### src/rtl/imm_ext_pkg.sv
`default_nettype none
// ============================================================================
// Module   : imm_ext_pkg
// Purpose  : Shared mode encodings and default sizing for the immediate
//            extension pipeline.
// Revision : 1.0 - initial release
// ============================================================================
package imm_ext_pkg;

   localparam int unsigned c_DEF_IN_W   = 16;
   localparam int unsigned c_DEF_OUT_W  = 32;
   localparam int unsigned c_DEF_SH_LSB = 6;
   localparam int unsigned c_DEF_SH_W   = 5;
   localparam int unsigned c_MODE_W     = 3;

   typedef enum logic [2:0] {
      MODE_ZERO   = 3'd0,
      MODE_SIGN   = 3'd1,
      MODE_SHAMT  = 3'd2,
      MODE_UPPER  = 3'd3,
      MODE_BRANCH = 3'd4
   } mode_e;

   // Encodings above MODE_BRANCH are reserved and treated as illegal.
   function automatic logic mode_is_legal(input logic [2:0] m);
      return (m <= MODE_BRANCH);
   endfunction

endpackage : imm_ext_pkg
`default_nettype wire

### src/rtl/imm_ext_pipe_if.sv
`default_nettype none
// ============================================================================
// Module   : imm_ext_pipe_if
// Purpose  : Valid/ready input and output channels plus sticky-error status
//            of the immediate extension pipeline.
// Revision : 1.0 - initial release
// ============================================================================
interface imm_ext_pipe_if
   import imm_ext_pkg::*;
#(
   parameter int unsigned IN_W  = c_DEF_IN_W,
   parameter int unsigned OUT_W = c_DEF_OUT_W
) ();

   logic                  in_valid;
   logic                  in_ready;
   logic [IN_W-1:0]       in_data;
   logic [c_MODE_W-1:0]   in_mode;
   logic                  out_valid;
   logic                  out_ready;
   logic [OUT_W-1:0]      out_data;
   logic                  out_mode_err;
   logic                  err_sticky;
   logic                  err_clr;

   // Producer/consumer side (drives words in, takes results out)
   modport master (
      output in_valid, in_data, in_mode, out_ready, err_clr,
      input  in_ready, out_valid, out_data, out_mode_err, err_sticky
   );

   // Pipeline side
   modport slave (
      input  in_valid, in_data, in_mode, out_ready, err_clr,
      output in_ready, out_valid, out_data, out_mode_err, err_sticky
   );

endinterface : imm_ext_pipe_if
`default_nettype wire

### src/rtl/imm_ext_core.sv
`default_nettype none
// ============================================================================
// Module   : imm_ext_core
// Purpose  : Combinational immediate extension: raw field + mode -> extended
//            value and illegal-mode flag.
// Revision : 1.0 - initial release
// ============================================================================
module imm_ext_core
   import imm_ext_pkg::*;
#(
   parameter int unsigned IN_W   = c_DEF_IN_W,
   parameter int unsigned OUT_W  = c_DEF_OUT_W,
   parameter int unsigned SH_LSB = c_DEF_SH_LSB,
   parameter int unsigned SH_W   = c_DEF_SH_W
) (
   input  wire logic [IN_W-1:0]     i_data,
   input  wire logic [c_MODE_W-1:0] i_mode,
   output logic      [OUT_W-1:0]    o_value,
   output logic                     o_err
);

   // Reject parameter sets whose extension fields would not fit.
   if (OUT_W < IN_W + 2) begin : g_chk_out_w
      $error("imm_ext_core: OUT_W must be at least IN_W+2");
   end
   if (SH_LSB + SH_W > IN_W) begin : g_chk_sh
      $error("imm_ext_core: shift field exceeds IN_W");
   end

   logic [OUT_W-1:0] w_zext;
   logic [OUT_W-1:0] w_sext;
   logic [OUT_W-1:0] w_shamt;
   logic [OUT_W-1:0] w_upper;
   logic [OUT_W-1:0] w_branch;

   assign w_zext   = {{(OUT_W-IN_W){1'b0}}, i_data};
   assign w_sext   = {{(OUT_W-IN_W){i_data[IN_W-1]}}, i_data};
   assign w_shamt  = {{(OUT_W-SH_W){1'b0}}, i_data[SH_LSB+SH_W-1:SH_LSB]};
   assign w_upper  = {i_data, {(OUT_W-IN_W){1'b0}}};
   // Branch offsets are word-scaled; the top two sign bits fall off.
   assign w_branch = {w_sext[OUT_W-3:0], 2'b00};

   // Select the extension for the requested mode; illegal modes yield zero.
   always_comb begin
      o_value = '0;
      o_err   = !mode_is_legal(i_mode);
      case (i_mode)
         MODE_ZERO:   o_value = w_zext;
         MODE_SIGN:   o_value = w_sext;
         MODE_SHAMT:  o_value = w_shamt;
         MODE_UPPER:  o_value = w_upper;
         MODE_BRANCH: o_value = w_branch;
         default:     o_value = '0;
      endcase
   end

endmodule : imm_ext_core
`default_nettype wire

### src/rtl/imm_ext_pipe.sv
`default_nettype none
// ============================================================================
// Module   : imm_ext_pipe
// Purpose  : Two-entry (output + skid) valid/ready pipeline that extends an
//            immediate at capture time and holds the registered result.
// Revision : 1.0 - initial release
// ============================================================================
module imm_ext_pipe
   import imm_ext_pkg::*;
#(
   parameter int unsigned IN_W   = c_DEF_IN_W,
   parameter int unsigned OUT_W  = c_DEF_OUT_W,
   parameter int unsigned SH_LSB = c_DEF_SH_LSB,
   parameter int unsigned SH_W   = c_DEF_SH_W
) (
   input  wire logic     clk,
   input  wire logic     reset,
   imm_ext_pipe_if.slave bus
);

   logic [OUT_W-1:0] w_value;
   logic             w_err;
   logic             w_accept;
   logic             w_load_out;

   logic             r_out_valid;
   logic [OUT_W-1:0] r_out_data;
   logic             r_out_err;
   logic             r_skid_valid;
   logic [OUT_W-1:0] r_skid_data;
   logic             r_skid_err;
   logic             r_err_sticky;

   // Extension happens on the raw input so only finished results are stored.
   imm_ext_core #(
      .IN_W   (IN_W),
      .OUT_W  (OUT_W),
      .SH_LSB (SH_LSB),
      .SH_W   (SH_W)
   ) u_core (
      .i_data  (bus.in_data),
      .i_mode  (bus.in_mode),
      .o_value (w_value),
      .o_err   (w_err)
   );

   // Ready only looks at the skid flop, so it never combinationally
   // depends on downstream ready.
   assign bus.in_ready = !r_skid_valid;
   assign w_accept     = bus.in_valid && !r_skid_valid;
   // Output register may take a new word when empty or being drained.
   assign w_load_out   = !r_out_valid || bus.out_ready;

   // Output/skid data path: skid always drains first to keep ordering.
   always_ff @(posedge clk or posedge reset) begin
      if (reset) begin
         r_out_valid  <= 1'b0;
         r_out_data   <= '0;
         r_out_err    <= 1'b0;
         r_skid_valid <= 1'b0;
         r_skid_data  <= '0;
         r_skid_err   <= 1'b0;
      end else if (w_load_out) begin
         if (r_skid_valid) begin
            // in_ready is low here, so no new word competes with the skid.
            r_out_valid  <= 1'b1;
            r_out_data   <= r_skid_data;
            r_out_err    <= r_skid_err;
            r_skid_valid <= 1'b0;
         end else if (w_accept) begin
            r_out_valid <= 1'b1;
            r_out_data  <= w_value;
            r_out_err   <= w_err;
         end else begin
            r_out_valid <= 1'b0;
         end
      end else if (w_accept) begin
         // Output stalled and full: park the word in the skid register.
         r_skid_valid <= 1'b1;
         r_skid_data  <= w_value;
         r_skid_err   <= w_err;
      end
   end

   // Sticky illegal-mode flag; a new illegal accept beats a clear.
   always_ff @(posedge clk or posedge reset) begin
      if (reset) begin
         r_err_sticky <= 1'b0;
      end else if (w_accept && w_err) begin
         r_err_sticky <= 1'b1;
      end else if (bus.err_clr) begin
         r_err_sticky <= 1'b0;
      end
   end

   assign bus.out_valid    = r_out_valid;
   assign bus.out_data     = r_out_data;
   assign bus.out_mode_err = r_out_err;
   assign bus.err_sticky   = r_err_sticky;

endmodule : imm_ext_pipe
`default_nettype wire

### src/flat_wrapper.sv
// flat-port wrapper written by rule: the top's interface ports become plain ports
module imm_ext_pipe_flat import imm_ext_pkg::*;
#(
   parameter int unsigned IN_W   = c_DEF_IN_W,
   parameter int unsigned OUT_W  = c_DEF_OUT_W,
   parameter int unsigned SH_LSB = c_DEF_SH_LSB,
   parameter int unsigned SH_W   = c_DEF_SH_W
)
  (clk, reset, bus_in_valid, bus_in_data, bus_in_mode, bus_out_ready, bus_err_clr, bus_in_ready, bus_out_valid, bus_out_data, bus_out_mode_err, bus_err_sticky);
  imm_ext_pipe_if #(.IN_W(IN_W), .OUT_W(OUT_W)) bus_i ();
  input  wire logic clk;
  input  wire logic reset;
  input wire logic [$bits(bus_i.in_valid)-1:0] bus_in_valid;
  input wire logic [$bits(bus_i.in_data)-1:0] bus_in_data;
  input wire logic [$bits(bus_i.in_mode)-1:0] bus_in_mode;
  input wire logic [$bits(bus_i.out_ready)-1:0] bus_out_ready;
  input wire logic [$bits(bus_i.err_clr)-1:0] bus_err_clr;
  output wire logic [$bits(bus_i.in_ready)-1:0] bus_in_ready;
  output wire logic [$bits(bus_i.out_valid)-1:0] bus_out_valid;
  output wire logic [$bits(bus_i.out_data)-1:0] bus_out_data;
  output wire logic [$bits(bus_i.out_mode_err)-1:0] bus_out_mode_err;
  output wire logic [$bits(bus_i.err_sticky)-1:0] bus_err_sticky;
  assign bus_i.in_valid = bus_in_valid;
  assign bus_i.in_data = bus_in_data;
  assign bus_i.in_mode = bus_in_mode;
  assign bus_i.out_ready = bus_out_ready;
  assign bus_i.err_clr = bus_err_clr;
  assign bus_in_ready = bus_i.in_ready;
  assign bus_out_valid = bus_i.out_valid;
  assign bus_out_data = bus_i.out_data;
  assign bus_out_mode_err = bus_i.out_mode_err;
  assign bus_err_sticky = bus_i.err_sticky;
  imm_ext_pipe #(.IN_W(IN_W), .OUT_W(OUT_W), .SH_LSB(SH_LSB), .SH_W(SH_W)) u_core (.clk(clk), .reset(reset), .bus(bus_i));
endmodule
### config.mk
export PLATFORM = ihp-sg13g2
export DESIGN_NAME = imm_ext_pipe_flat
export DESIGN_NICKNAME = d
export VERILOG_FILES = /design/src/rtl/imm_ext_pkg.sv /design/src/rtl/imm_ext_pipe_if.sv /design/src/rtl/imm_ext_core.sv /design/src/rtl/imm_ext_pipe.sv /design/src/flat_wrapper.sv
export SDC_FILE = /design/constraint.sdc
export NUM_CORES = 1
export LEC_CHECK = 0
export BUFFER_PORTS_ARGS = -buffer_cell sg13g2_buf_2
export CAP_MARGIN = 30
export CORE_UTILIZATION = 35
export CTS_BUF_LIST = sg13g2_buf_16
export CTS_CLUSTER_DIAMETER = 30
export DETAILED_ROUTE_END_ITERATION = 8
export GPL_TIMING_DRIVEN = 1
export PLACE_DENSITY = 0.62
export SYNTH_ARGS = -nofsm -noshare
export SYNTH_HDL_FRONTEND = slang
export SYNTH_HIERARCHICAL = 1
export SYNTH_SLANG_ARGS = --single-unit
export TNS_END_PERCENT = 100
### constraint.sdc
create_clock -name clk -period 3.15 [get_ports clk]
set_input_delay 0.1575 -clock clk [delete_from_list [all_inputs] [get_ports clk]]
set_output_delay 0.1575 -clock clk [all_outputs]
set_load 0.1 [all_outputs]
### ihp-sg13g2_excerpts/config.mk
# Excerpt of ihp-sg13g2/config.mk
# A value set with ?= is a default, which the design's own settings replace.
export DONT_USE_CELLS += \
sg13g2_lgcp_1 \
sg13g2_sighold \
sg13g2_slgcp_1 \
sg13g2_dfrbp_2
export IO_PLACER_V ?= Metal2
export IO_PLACER_H ?= Metal3
export CORE_MARGIN ?= 17.5
export PLACE_DENSITY ?= 0.65
export MIN_ROUTING_LAYER    ?= Metal2
export MAX_ROUTING_LAYER    ?= Metal5
### ihp-sg13g2_excerpts/tech.lef
# Excerpt of ihp-sg13g2/lef/sg13g2_tech.lef
LAYER Metal2
  TYPE ROUTING ;
  DIRECTION VERTICAL ;
  PITCH 0.48 ;
  WIDTH 0.20 ;
END Metal2
LAYER Metal3
  TYPE ROUTING ;
  DIRECTION HORIZONTAL ;
  PITCH 0.42 ;
  WIDTH 0.20 ;
END Metal3
LAYER Metal4
  TYPE ROUTING ;
  DIRECTION VERTICAL ;
  PITCH 0.48 ;
  WIDTH 0.20 ;
END Metal4
LAYER Metal5
  TYPE ROUTING ;
  DIRECTION HORIZONTAL ;
  PITCH 0.42 ;
  WIDTH 0.20 ;
END Metal5
# Excerpt of ihp-sg13g2/lef/sg13g2_stdcell.lef
SITE CoreSite
  CLASS CORE ;
  SIZE 0.48 BY 3.78 ;
END CoreSite
### ihp-sg13g2_excerpts/setRC.tcl
# Excerpt of ihp-sg13g2/setRC.tcl
# Resistance in kohm and capacitance in pF, per um of wire. Final timing uses extracted values instead.
set_layer_rc -layer Metal2 -resistance 2.53519E-03 -capacitance 1.69121E-04
set_layer_rc -layer Metal3 -resistance 1.54329E-03 -capacitance 1.82832E-04
set_layer_rc -layer Metal4 -resistance 6.31424E-04 -capacitance 1.66454E-04
set_layer_rc -layer Metal5 -resistance 6.84051E-04 -capacitance 8.57431E-05
set_wire_rc -signal -resistance 2.07259E-03 -capacitance 1.73072E-04
set_wire_rc -clock -resistance 2.48603E-03 -capacitance 1.44812E-04
### ihp-sg13g2_excerpts/cells.lib
/* An excerpt, not the whole library; the values are those that the flow read. It holds, for a
   selection of cell families, the type with the most instances after synthesis of the first run. It
   also covers part of the worst setup path after layout of the first run. Delay tables are given
   for some arcs of that path, cut to the rows and columns near its slews and loads. Where several
   tables fit an arc's edges, the slowest sets its delay; tables that set no delay on this path are
   left out. Further tables are examples, with their first few index points only. Other cells,
   attributes and tables are omitted. */
/* ihp-sg13g2/lib/sg13g2_stdcell_typ_1p20V_25C.lib */
library (sg13g2_stdcell_typ_1p20V_25C) {
  delay_model : table_lookup;
  capacitive_load_unit (1,pf);
  leakage_power_unit : "1pW";
  time_unit : "1ns";
  voltage_unit : "1V";
  nom_temperature : 25;
  nom_voltage : 1.2;
  operating_conditions (sg13g2_stdcell_typ_1p20V_25C) {
    process : 1;
    temperature : 25;
    voltage : 1.2;
  }
  power_lut_template (POWER_7x7ds1) {
    variable_1 : input_transition_time;
    variable_2 : total_output_net_capacitance;
  }
  lu_table_template (TIMING_DELAY_7x7ds1) {
    variable_1 : input_net_transition;
    variable_2 : total_output_net_capacitance;
  }
  power_lut_template (passive_POWER_7x1ds1) {
    variable_1 : input_transition_time;
  }
  cell (sg13g2_a22oi_1) {
    area : 10.8486;
    cell_leakage_power : 138.865;
    pin (Y) {
      direction : "output";
      function : "!((A1*A2)+(B1*B2))";
    }
    pin (A1) {
      direction : "input";
      capacitance : 0.00310361;
    }
    pin (A2) {
      direction : "input";
      capacitance : 0.00309569;
    }
    pin (B1) {
      direction : "input";
      capacitance : 0.00303787;
    }
    pin (B2) {
      direction : "input";
      capacitance : 0.00301539;
    }
  }
  cell (sg13g2_buf_1) {
    area : 7.2576;
    pin (X) {
      direction : "output";
      function : "A";
      timing () {
        related_pin : "A";
        timing_sense : positive_unate;
        timing_type : combinational;
        cell_rise (TIMING_DELAY_7x7ds1) {
          index_1 ("0.0186, 0.0966, 0.174, 0.3294, 0.6408");
          index_2 ("0.001, 0.0234, 0.039, 0.0648");
          values ( \
            "0.0497009, 0.115315, 0.158891, 0.230819", \
            "0.0829743, 0.149228, 0.192875, 0.26469", \
            "0.103788, 0.170779, 0.214343, 0.286279", \
            "0.132908, 0.202704, 0.246186, 0.317797", \
            "0.172056, 0.249008, 0.292117, 0.363637" \
          );
        }
      }
    }
    pin (A) {
      direction : "input";
      capacitance : 0.00226339;
    }
  }
  cell (sg13g2_dfrbpq_1) {
    area : 48.9888;
    cell_leakage_power : 510.516;
    pin (Q) {
      direction : "output";
      function : "IQ";
      timing () {
        related_pin : "CLK";
        timing_sense : non_unate;
        timing_type : rising_edge;
        cell_rise (TIMING_DELAY_7x7ds1) {
          index_1 ("0.0186, 0.0966, 0.174");
          index_2 ("0.001, 0.0234");
          values ( \
            "0.156312, 0.221556", \
            "0.193883, 0.259702", \
            "0.219552, 0.28525" \
          );
        }
      }
    }
    pin (CLK) {
      direction : "input";
      capacitance : 0.00276968;
      internal_power () {
        rise_power (passive_POWER_7x1ds1) {
          index_1 ("0.0186, 0.0966");
          values ( \
            "0.0110468, 0.0106605" \
          );
        }
      }
    }
    pin (D) {
      direction : "input";
      capacitance : 0.00141962;
    }
    pin (RESET_B) {
      direction : "input";
      capacitance : 0.00508666;
    }
    ff (IQ,IQN) {
      clear : "RESET_B'";
      clocked_on : "CLK";
      next_state : "D";
    }
  }
  cell (sg13g2_mux2_1) {
    area : 18.144;
    cell_leakage_power : 246.339;
    pin (X) {
      direction : "output";
      function : "(!S*A0)+(S*A1)";
      timing () {
        related_pin : "A1";
        timing_sense : positive_unate;
        timing_type : combinational;
        cell_fall (TIMING_DELAY_7x7ds1) {
          index_1 ("0.0186, 0.0966");
          index_2 ("0.001, 0.0234");
          values ( \
            "0.0969935, 0.171768", \
            "0.128675, 0.204437" \
          );
        }
      }
      timing () {
        related_pin : "S";
        timing_sense : negative_unate;
        timing_type : combinational;
        when : "(A0 * !A1)";
        cell_fall (TIMING_DELAY_7x7ds1) {
          index_1 ("0.0966, 0.174, 0.3294");
          index_2 ("0.001, 0.0234");
          values ( \
            "0.171992, 0.237997", \
            "0.193266, 0.259153", \
            "0.223782, 0.289763" \
          );
        }
      }
      internal_power () {
        related_pin : "S";
        rise_power (POWER_7x7ds1) {
          index_1 ("0.0186, 0.0966, 0.174");
          index_2 ("0.001, 0.0234, 0.039");
          values ( \
            "0.00907677, 0.00945737, 0.00948487", \
            "0.00898543, 0.00934673, 0.00940513", \
            "0.00895423, 0.00924473, 0.00930633" \
          );
        }
      }
    }
    pin (A0) {
      direction : "input";
      capacitance : 0.00278055;
    }
    pin (A1) {
      direction : "input";
      capacitance : 0.00288461;
    }
    pin (S) {
      direction : "input";
      capacitance : 0.00505031;
    }
  }
  cell (sg13g2_nor2_1) {
    area : 7.2576;
    cell_leakage_power : 82.9235;
    pin (Y) {
      direction : "output";
      function : "!(A+B)";
    }
    pin (A) {
      direction : "input";
      capacitance : 0.00304068;
    }
    pin (B) {
      direction : "input";
      capacitance : 0.00291906;
    }
  }
}
; ---- Use of the excerpt's cells after synthesis of the first run
[synth_cell_usage]
columns = cell, count, total_area_um2
row1 = mux2_1, 95, 1723.7
row2 = dfrbpq_1, 69, 3380.2
row3 = a22oi_1, 14, 151.9
row4 = nor2_1, 11, 79.8
row5 = buf_1, 2, 14.5
row6 = other types (19), 78, 992.5
row7 = total, 269, 6342.6

; ---- Slew, load and delay along the final worst setup path of the first run
; Extracted parasitics: loads include the wires, and delays are computed at the effective capacitance, not at the whole load.
[layout_path_start]
path_type = reg2reg
launch_clk_at_ns = 0.2212
[layout_path_arcs]
columns = cell, pins, edges, wire_delay_in_ns, input_slew_ns, fanout, load_cap_pF, cell_delay_ns, out_arrival_ns
row1 = dfrbpq_1, CLK to Q, rise to rise, 0.0000, 0.0230, 4, 0.0215, 0.2183, 0.4395
row2 = buf_1, A to X, rise to rise, 0.0001, 0.0945, 7, 0.0496, 0.2210, 0.6605
row3 = buf_1, A to X, rise to rise, 0.0003, 0.2068, 7, 0.0353, 0.2106, 0.8714
row4 = buf_1, A to X, rise to rise, 0.0004, 0.1501, 7, 0.0424, 0.2166, 1.0884
row5 = buf_1, A to X, rise to rise, 0.0003, 0.1779, 8, 0.0567, 0.2633, 1.3520
row6 = mux2_1, S to X, rise to fall, 0.0019, 0.2354, 1, 0.0054, 0.2182, 1.5721
row7 = mux2_1, A1 to X, fall to fall, 0.0001, 0.0414, 1, 0.0025, 0.1112, 1.6834
[layout_path_end]
t_arrival_ns = 1.6834
required_time_ns = 3.2404
slack_ns = 1.5570

==> out/qor.txt, run 1 <==
H-tree depth -> 4
Crit path required time -> 3.24 ns
final setup vio count -> 0
Placer Congestion -> 0.480
Fin. Hold Viols -> 0
Clk Latency, worst-skew pair -> 0.22 ns
clk sink count -> 69
violated checks -> fanout limit
clk buf depth -> 2
Placement Rows -> 35
crit start category -> flop
post-synthesis cell area -> 0.00634 sq mm
Final Skew -> 0.0261 ns
maximum clock frequency -> 628 MHz
DR pass1 iterations -> 4
Worst path top cell family by delay -> buffers and inverters
Max-Cap Viols -> 0
max-fanout violation count -> 1
chip width -> 170 microns
Critical Path AT -> 1.68 ns
number of routed nets with antenna violations -> 0
top-count cell post-synth -> mux2_1
final period utilization -> 50.6%
total gr overflow -> 0
CP Class -> reg -> reg
Top FF cell, synth -> dfrbpq_1
total global-route track usage -> 5.70%
largest family of logic cells by synthesized area -> multiplexers
Net Count, Synth -> 293
status -> finished with violations
pin count of the biggest net entering global routing -> 17
Post-synth top cells -> mux2_1, dfrbpq_1, a22oi_1, a21o_1, nor2_1
minimum clock period -> 1.59 ns
fin. max-slew vios -> 0
core area -> 0.0177 sq mm
Leakage -> 0.692 uW
simple-gate share of the synthesized area -> 5.35%
nets@finish -> 384
area fraction of the dominant cell type after synthesis -> 53.3%
Clk pin slew, worst setup/hold paths -> 0.02 ns
CP endpoint kind -> flop
Initial DRC Count -> 122
Syn Inst Count -> 269
die area -> 0.0288 sq mm
Syn Area/Cell -> 23.6 sq um
DRC viols -> 0
hold_ws -> 0.141 ns
TritonCTS clock tree -> done
CP max stage cell -> buf_1
TAP cells -> 0
Post-CTS Resized -> 0
crit-path cells -> buf_1 -> buf_1 -> buf_1 -> buf_1 -> mux2_1 -> mux2_1
final wirelength -> 11.4 mm
RSZ-0062 raised after global routing -> false
Ant. Diodes -> 0
Worst path max stage delay -> 0.26 ns
total negative setup slack -> 0 ns
routed len/inst -> 31.0 microns
routed vias -> 2311
P&R area growth vs syn -> 19.6%
Rel. slew slack -> 90.1%
Yosys warnings -> 5
vias in the first global route -> 2645
post-DR vias/cell -> 6.26
post-DP HPWL -> 9.01 mm
Worst Tran Pin Value -> 0.249 ns
Most Frequent Cell on Critical Path -> buf_1
initial antenna violation count -> 0
dominant cells by area after synthesis -> dfrbpq_1, mux2_1, buf_8, a21o_1, a22oi_1
Netlist cell types -> 24
initial cell density of the core -> 35.8%
layout cell share with drive strength beyond 1 -> 24.4%
P per Cell Area -> 407 mW/mm^2
mux share of post-synthesis cell area -> 28.4%
Synth area leader -> dfrbpq_1
worst path bufs/invs -> 4
Ports -> 60
VDD IR max -> 4170 uV
Port Buf Inserts -> 59
post-CTS repair timing setup buffer count -> 0
register area share after synthesis -> 53.3%
die height -> 170 microns
Worst Path Max Fanout -> 8
Num CTS Buffers -> 17
CTS root buf -> buf_16
Compound-Gate Fraction of Synth Area -> 6.51%
XOR/XNOR share of the synthesized area -> 0.229%
Hold Path Class -> in -> reg
first-pass GRT wire length -> 18.0 mm
synthesized flop and latch total -> 69
Post-CTS Hold Buffers -> 0
## per-layer routing
layer	track usage (%)	vias to the layer above	part of all wire, %	wire length [microns]
Metal2	13.8	1074	53	6030
Metal5	0	-	0.24	28
Metal1	-	1214	-	-
Metal3	9.44	21	46	5290
Metal4	0	2	0.73	84
## logic make-up after synthesis
kind of cell | after synthesis
mux | 99
flops | 69
compound gates | 38
simple gates | 37
buf+inv | 25
xor+xnor | 1
## final cells by class
type | instances | area, sq um
clock buffers | 17 | 771
clock inverters | 11 | 59.9
fillers | 1033 | 10100
inverters | 7 | 43.5
multi-input cells | 175 | 2570
flip-flops and latches | 69 | 3380
repair buffers | 90 | 760
## placed cells by master, fill, tap and decap left out
master / netlist / layout
buf_16: 2 / 17
buf_2: 6 / 59
nand2b_1: 7 / 7
mux2_1: 95 / 95
o21ai_1: 7 / 7
nand2_1: 4 / 4
nor2b_1: 3 / 3
mux2_2: 4 / 4
xor2_1: 1 / 1
inv_1: 6 / 17
nand3b_1: 2 / 2
inv_4: 1 / 1
nor2_1: 11 / 11
a22oi_1: 14 / 14
nand3_1: 1 / 1
a21oi_1: 5 / 5
nor2b_2: 3 / 3
dfrbpq_1: 69 / 69
nand2_2: 2 / 2
and3_2: 1 / 1
a21o_1: 12 / 12
buf_1: 2 / 31
nor2_2: 3 / 3
## worst reg2reg max path: stages, from the launching register on
cell      delay (ns)
dfrbpq_1        0.22
buf_1           0.22
buf_1           0.21
buf_1           0.22
buf_1           0.26
mux2_1          0.22
mux2_1          0.11
## stage by stage
stage	area, sq um	instances	power (uW)	utilization (%)	setup WS, ns
6_report	7590	369	3090	42.8	1.56
3_3_place_gp	6760	341	2000	38.1	1.61
3_5_place_dp	6760	341	2010	38.1	1.54
4_1_cts	7590	369	3110	42.8	1.54
5_1_grt	7590	369	3190	42.8	1.37
2_1_floorplan	6340	269	1900	-	1.58
## state kept, by name, indices dropped and copies added, names as in the netlist
register                 count
u_core/r_skid_err            1
u_core/bus.err_sticky        1
u_core/r_skid_valid          1
u_core/bus.out_data         32
u_core/bus.out_valid         1
u_core/r_skid_data          32
u_core/bus.out_mode_err      1
## where the power goes
part | internal (uW) | switching, uW
clock network | 787 | 308
logic | 186 | 378
registers | 1380 | 46.7
total | 2360 | 732
## final timing paths
kind / startpoint / endpoint / slack [ns] / cells after the start
worst max-delay path: u_core/r_skid_valid / u_core/bus.out_data[6] / 1.56 / 6
worst min-delay path: bus_in_valid / u_core/bus.out_valid / 0.14 / 3
worst max register to register: u_core/r_skid_valid / u_core/bus.out_data[6] / 1.56 / 6
worst min register to register: u_core/bus.out_valid / u_core/r_skid_valid / 0.31 / 2
max in group asynchronous: reset / u_core/r_skid_data[8] / 2.15 / 5
min in group asynchronous: reset / u_core/bus.out_data[11] / 0.19 / 2
Power figures use the tool's default switching activity.
==> run 2: changes to the inputs <==
--- a/config.mk
+++ b/config.mk
@@ -12,7 +12,7 @@
 export CTS_CLUSTER_DIAMETER = 30
 export DETAILED_ROUTE_END_ITERATION = 8
 export GPL_TIMING_DRIVEN = 1
-export PLACE_DENSITY = 0.62
+export PLACE_DENSITY = 0.64
 export SYNTH_ARGS = -nofsm -noshare
 export SYNTH_HDL_FRONTEND = slang
 export SYNTH_HIERARCHICAL = 1
==> constraint.sdc (replaced) <==
create_clock -name clk -period 1.3 [get_ports clk]
set_input_delay 0.065 -clock clk [delete_from_list [all_inputs] [get_ports clk]]
set_output_delay 0.065 -clock clk [all_outputs]
set_load 0.1 [all_outputs]
==> run 2 against run 1 <==
  * The flow still finishes with violations (fanout limit)
  * Sequential share of layout area shrank 0.88 points
  * Core utilization up 0.86 points
  * Via count up 3.2%
  * Final area increased by 2.0%
  * Hold slack got worse by 0.090 ns
  * Sequential power grew 140%
  * Clock-buffer cell count stayed put
  * Non-clock buffer count is 14 higher
  * Clock skew decreased by 0.013 ns
  * Wire length increased by 3.1%
  * First-iteration DRC count up 11%
==> out/qor.txt, run 2 (synthesis results as in run 1) <==
status -> finished with violations (unchanged)
violated checks -> fanout limit (unchanged)
max-fanout violation count -> 1 (unchanged)
most common cell after layout, fill and taps aside -> mux2_1 (unchanged)
die area -> 0.0288 sq mm (unchanged)
DR pass1 iterations -> 4 (unchanged)
P&R area growth vs syn -> 22.0% (was 19.6%)
fin. max-slew vios -> 0 (unchanged)
layout cell share with drive strength beyond 1 -> 27.7% (was 24.4%)
Finished Layout Cells -> 383 (was 369)
Comb pwr share -> 18.5% (was 18.2%)
DRC viols -> 0 (unchanged)
post-DR vias/cell -> 6.22 (was 6.26)
Metal3 wire length -> 5.52 mm (was 5.29 mm)
TAP cells -> 0 (unchanged)
Reg2Reg Setup Slack -> 0.21 ns (was 1.56 ns)
clk sink count -> 69 (unchanged)
pin count of the biggest net entering global routing -> 17 (unchanged)
minimum clock period -> 1.20 ns
VDD IR max -> 8030 uV (was 4170 uV)
total negative setup slack -> 0 ns (unchanged)
clk buf depth -> 2 (unchanged)
core area -> 0.0177 sq mm (unchanged)
R2R Path End -> u_core/bus.out_data[30] (was u_core/bus.out_data[6])
TritonCTS clock tree -> done (unchanged)
CP endpoint kind -> output port (was flop)
Placement Rows -> 35 (unchanged)
Ports -> 60 (unchanged)
total global-route track usage -> 5.79% (was 5.70%)
number of routed nets with antenna violations -> 0 (unchanged)
Ant. Diodes -> 0 (unchanged)
Metal2 wire length -> 6.06 mm (was 6.03 mm)
routed vias -> 2384 (was 2311)
sw frac -> 23.8% (was 23.7%)
Num CTS Buffers -> 17 (unchanged)
vias in the first global route -> 2660 (was 2645)
internal power -> 5730 uW (was 2360 uW)
Initial DRC Count -> 136 (was 122)
maximum clock frequency -> 837 MHz
fill cell count -> 1043 (was 1033)
P per Cell Area -> 972 mW/mm^2 (was 407 mW/mm^2)
total gr overflow -> 0 (unchanged)
Port Buf Inserts -> 59 (unchanged)
CTS root buf -> buf_16 (unchanged)
Crit path required time -> 1.24 ns (was 3.24 ns)
Design Area, Final -> 0.00774 sq mm (was 0.00759 sq mm)
Leakage -> 0.680 uW (was 0.692 uW)
H-tree depth -> 4 (unchanged)
RSZ-0062 raised after global routing -> false (unchanged)
initial cell density of the core -> 35.8% (unchanged)
Clk pin slew, worst setup/hold paths -> 0.02 ns (about the same)
Post-CTS Hold Buffers -> 0 (unchanged)
Reg power frac -> 46.1% (was 46.3%)
final wirelength -> 11.8 mm (was 11.4 mm)
die height -> 170 microns (unchanged)
R2R Path Start -> u_core/r_skid_valid (unchanged)
Placer Congestion -> 0.487 (was 0.480)
Metal4 WL post-DR -> 206 microns (was 84 microns)
Worst Path Max Fanout -> 8 (unchanged)
Clock power frac -> 35.4% (about the same)
first-pass GRT wire length -> 18.0 mm (about the same)
DP Area -> 0.00690 sq mm (was 0.00676 sq mm)
Critical Path End -> bus_in_ready (was u_core/bus.out_data[6])
reg2reg path depth -> 5 (was 6)
Final Skew -> 0.0127 ns (was 0.0261 ns)
CP Class -> reg -> out (was reg -> reg)
Clk Latency, worst-skew pair -> 0.22 ns (about the same)
post-DP HPWL -> 9.27 mm (was 9.01 mm)
nets@finish -> 398 (was 384)
routed len/inst -> 30.8 microns (was 31.0 microns)
Max-Cap Viols -> 0 (unchanged)
final period utilization -> 92.0%
Net Sw Power -> 1790 uW (was 732 uW)
Critical Path AT -> 1.13 ns (was 1.68 ns)
initial antenna violation count -> 0 (unchanged)
crit start category -> flop (unchanged)
Worst Tran Pin Value -> 0.244 ns (was 0.249 ns)
Rel. slew slack -> 90.3% (was 90.1%)
commonest non-fill, non-tap cells in the layout -> mux2_1, buf_2, dfrbpq_1, buf_1, buf_16 (was mux2_1, dfrbpq_1, buf_2, buf_1)
hold_ws -> 0.0514 ns (was 0.141 ns)
final setup vio count -> 0 (unchanged)
Fin. Hold Viols -> 0 (unchanged)
dpl cells -> 355 (was 341)
chip width -> 170 microns (unchanged)
Hold Path Class -> in -> reg (unchanged)
worst setup path startpoint -> u_core/r_skid_valid (unchanged)
==> run 2: changes by cell type in the layout (fill, tap and decap cells not counted), sizes merged <==
cell  before  now
buf      107  121
==> run 2: worst min-delay path by stage <==
stage	startpoint	end	slack (ns)	cells past startpoint
final	bus_in_valid	u_core/bus.out_valid	0.05	3
after floorplan	bus_in_valid	u_core/bus.out_valid	0.18	2
after detailed placement	bus_in_valid	u_core/bus.out_valid	0.27	3
after CTS	bus_in_valid	u_core/bus.out_valid	0.05	3
after global routing	bus_in_valid	u_core/bus.out_valid	0.06	3
after global placement	bus_in_valid	u_core/bus.out_valid	0.26	3
==> run 2: timing repair <==
| item | in CTS | in global routing |
|---|---|---|
| setup buffers | 0 | 0 |
| endpoints found under the setup margin | 1 | 0 |
| resized for setup | 3 | 0 |
==> run 2: metal layers <==
metal	vias up	track usage (%)	part of all wire, %
Metal5	-	0	0
Metal4	0	0.0793	1.7
Metal3	37	9.81	47
Metal2	1108	13.7	51
Metal1	1239	-	-
==> run 2: final cells by class <==
| cell class | instances | area [sq um] | share of cell area [%] |
|---|---|---|---|
| clock buffer | 17 | 771 | 9.96 |
| sequential | 69 | 3380 | 43.7 |
| timing repair buffer | 104 | 911 | 11.8 |
| inverter | 7 | 45.4 | 0.586 |
| multi-input combinational | 175 | 2570 | 33.2 |
| clock inverter | 11 | 59.9 | 0.774 |
==> run 2: worst max-delay path, cell delays in order, from the launching register on <==
cell	delay, ns
dfrbpq_1	0.21
buf_2	0.11
buf_2	0.14
buf_4	0.16
buf_1	0.08
inv_1	0.03
buf_2	0.18
==> run 2: per-stage QoR <==
step / utilization [%] / power, uW / setup slack [ns]
floorplan: - / 4610 / 0.114
global placement: 38.9 / 4870 / 0.230
detailed placement: 38.9 / 4890 / 0.0520
CTS: 43.7 / 7580 / 0.0705
global route: 43.7 / 7760 / 0.0201
finish: 43.7 / 7520 / 0.105
==> run 2: power by group through the flow <==
stage	Clock [uW]	Sequential (uW)	Combinational [uW]
6_report	2660	3470	1390
5_1_grt	2790	3500	1470
4_1_cts	2700	3470	1410
3_5_place_dp	0	3490	1400
3_3_place_gp	0	3480	1390
2_1_floorplan	0	4090	523
==> run 3: changes to the inputs <==
--- a/config.mk
+++ b/config.mk
@@ -12,7 +12,6 @@
 export CTS_CLUSTER_DIAMETER = 30
 export DETAILED_ROUTE_END_ITERATION = 8
 export GPL_TIMING_DRIVEN = 1
-export PLACE_DENSITY = 0.64
 export SYNTH_ARGS = -nofsm -noshare
 export SYNTH_HDL_FRONTEND = slang
 export SYNTH_HIERARCHICAL = 1
==> constraint.sdc (replaced) <==
create_clock -name clk -period 1 [get_ports clk]
set_input_delay 0.05 -clock clk [delete_from_list [all_inputs] [get_ports clk]]
set_output_delay 0.05 -clock clk [all_outputs]
set_load 0.1 [all_outputs]
==> run 3 against run 2 <==
  * The flow still finishes with violations (fanout limit)
  * Highest routed layer unchanged
  * Combinational power is 36% higher
  * Sequential power is 30% higher
  * Worst setup slack worse by 0.036 ns
  * Critical path type is now reg -> reg
  * Largest cell class unchanged
  * Largest power group unchanged
  * Clock power is 32% higher
==> out/qor.txt, run 3 (synthesis results as in run 1) <==
fill cell count -> 1011 (was 1043)
routed vias -> 2358 (was 2384)
DR pass1 iterations -> 4 (unchanged)
Critical Path AT -> 1.02 ns (was 1.13 ns)
Metal2 wire length -> 5.91 mm (was 6.06 mm)
Fin. Hold Viols -> 0 (unchanged)
clk buf depth -> 2 (unchanged)
initial cell density of the core -> 35.8% (unchanged)
max-fanout violation count -> 1 (unchanged)
number of routed nets with antenna violations -> 0 (unchanged)
hold_ws -> 0.0405 ns (was 0.0514 ns)
Ports -> 60 (unchanged)
most common cell after layout, fill and taps aside -> mux2_1 (unchanged)
Metal3 wire length -> 5.70 mm (was 5.52 mm)
TritonCTS clock tree -> done (unchanged)
Placement Rows -> 35 (unchanged)
die height -> 170 microns (unchanged)
Hold Path Class -> in -> reg (unchanged)
vias in the first global route -> 2694 (was 2660)
CP Class -> reg -> reg (was reg -> out)
register area -> 0.00338 sq mm (about the same)
Num CTS Buffers -> 17 (unchanged)
post-DR vias/cell -> 6.05 (was 6.22)
Post-CTS Hold Buffers -> 0 (unchanged)
Worst Path Max Fanout -> 8 (unchanged)
Placer Congestion -> 0.501 (was 0.487)
crit start category -> flop (unchanged)
CP max stage cell -> dfrbpq_1 (unchanged)
fin. max-slew vios -> 0 (unchanged)
Metal4 WL post-DR -> 261 microns (was 206 microns)
Rel. slew slack -> 91.0% (was 90.3%)
RSZ-0062 raised after global routing -> false (unchanged)
Max-Cap Viols -> 0 (unchanged)
worst path bufs/invs -> 2 (was 6)
final wirelength -> 11.9 mm (was 11.8 mm)
Worst path top cell family by delay -> multiplexers (was buffers and inverters)
Initial DRC Count -> 191 (was 136)
total negative setup slack -> 0 ns (unchanged)
chip width -> 170 microns (unchanged)
multi-input logic area -> 0.00257 sq mm (unchanged)
DRC viols -> 0 (unchanged)
final setup vio count -> 0 (unchanged)
H-tree depth -> 4 (unchanged)
Post-CTS Resized -> 0 (was 3)
post-CTS repair timing setup buffer count -> 0 (unchanged)
P per Cell Area -> 1230 mW/mm^2 (was 972 mW/mm^2)
clk sink count -> 69 (unchanged)
routed len/inst -> 30.4 microns (was 30.8 microns)
initial antenna violation count -> 0 (unchanged)
first-pass GRT wire length -> 18.3 mm (was 18.0 mm)
Worst Tran Pin Value -> 0.227 ns (was 0.244 ns)
crit-path cells -> buf_8 -> buf_2 -> mux2_2 -> mux2_1 (was buf_2 -> buf_2 -> buf_4 -> buf_1 -> inv_1 -> buf_2)
Worst path max stage delay -> 0.24 ns (was 0.21 ns)
pin count of the biggest net entering global routing -> 17 (unchanged)
Crit path required time -> 1.09 ns (was 1.24 ns)
status -> finished with violations (unchanged)
Ant. Diodes -> 0 (unchanged)
TAP cells -> 0 (unchanged)
post-DP HPWL -> 9.26 mm (was 9.27 mm)
total power -> 9900 uW (was 7520 uW)
VDD IR max -> 15900 uV (was 8030 uV)
Port Buf Inserts -> 59 (unchanged)
die area -> 0.0288 sq mm (unchanged)
Clk pin slew, worst setup/hold paths -> 0.02 ns (about the same)
CTS root buf -> buf_16 (unchanged)
P&R area growth vs syn -> 26.5% (was 22.0%)
maximum clock frequency -> 1070 MHz
Final Skew -> 0.00574 ns (was 0.0127 ns)
minimum clock period -> 0.931 ns
final period utilization -> 93.1%
Leakage -> 0.673 uW (was 0.680 uW)
CP endpoint kind -> flop (was output port)
nets@finish -> 401 (was 398)
commonest non-fill, non-tap cells in the layout -> mux2_1, buf_2, dfrbpq_1, inv_1, buf_1 (was mux2_1, buf_2, dfrbpq_1, buf_1, buf_16)
core area -> 0.0177 sq mm (unchanged)
violated checks -> fanout limit (unchanged)
Clk Latency, worst-skew pair -> 0.21 ns (was 0.22 ns)
total global-route track usage -> 5.86% (was 5.79%)
layout cell share with drive strength beyond 1 -> 30.8% (was 27.7%)
total gr overflow -> 0 (unchanged)
==> run 3: changes by cell type in the layout (fill, tap and decap cells not counted) <==
| cell | previous run | this run |
|---|---|---|
| buf_1 | 30 | 20 |
| buf_16 | 17 | 18 |
| buf_4 | 4 | 3 |
| buf_8 | 0 | 13 |
| dfrbpq_1 | 69 | 68 |
| dfrbpq_2 | 0 | 1 |
| inv_1 | 16 | 20 |
==> run 3: worst register-to-register path: stages, from the launching register on <==
cell      delay [ns]
dfrbpq_1        0.24
buf_8           0.13
buf_2           0.13
mux2_2          0.20
mux2_1          0.11
==> run 3: worst paths after layout <==
check,start,endpoint,slack (ns),cells past startpoint
min in group asynchronous,reset,u_core/r_skid_data[15],0.11,2
worst max register to register,u_core/r_skid_valid,u_core/bus.out_data[30],0.07,4
worst max-delay path,u_core/r_skid_valid,u_core/bus.out_data[30],0.07,4
max in group asynchronous,reset,u_core/r_skid_valid,0.56,4
worst min register to register,u_core/bus.out_valid,u_core/r_skid_valid,0.30,2
worst min-delay path,bus_in_valid,u_core/bus.out_valid,0.04,3
==> run 3: final cells by class <==
cell class	count	area share, %
Inverter	7	0.565
Clock inverter	15	1.02
Clock buffer	17	9.61
Timing Repair Buffer	107	14.6
Multi-Input combinational cell	175	32.0
Sequential cell	69	42.1
==> run 3: through the flow <==
step,std cells,setup WS [ns],utilization (%),area (sq um)
final,390,0.0691,45.3,8030
after global routing,390,0.0151,45.3,8030
after CTS,390,0.0175,45.3,8020
after detailed placement,358,-0.00599,40.5,7170
after global placement,358,0.0358,40.5,7170
after floorplan,269,-0.0117,-,6350
==> run 3: per-layer routing <==
layer | part of all wire [%] | up-vias | GRT usage (%)
Metal1 | - | 1250 | -
Metal2 | 50 | 1078 | 13.7
Metal3 | 48 | 30 | 10.1
Metal4 | 2.2 | 0 | 0.0317
Metal5 | 0 | - | 0
==> run 3: where the power goes <==
| part | internal [uW] | switching (uW) |
|---|---|---|
| clock | 2490 | 1010 |
| sequential | 4360 | 148 |
| combinational | 678 | 1210 |
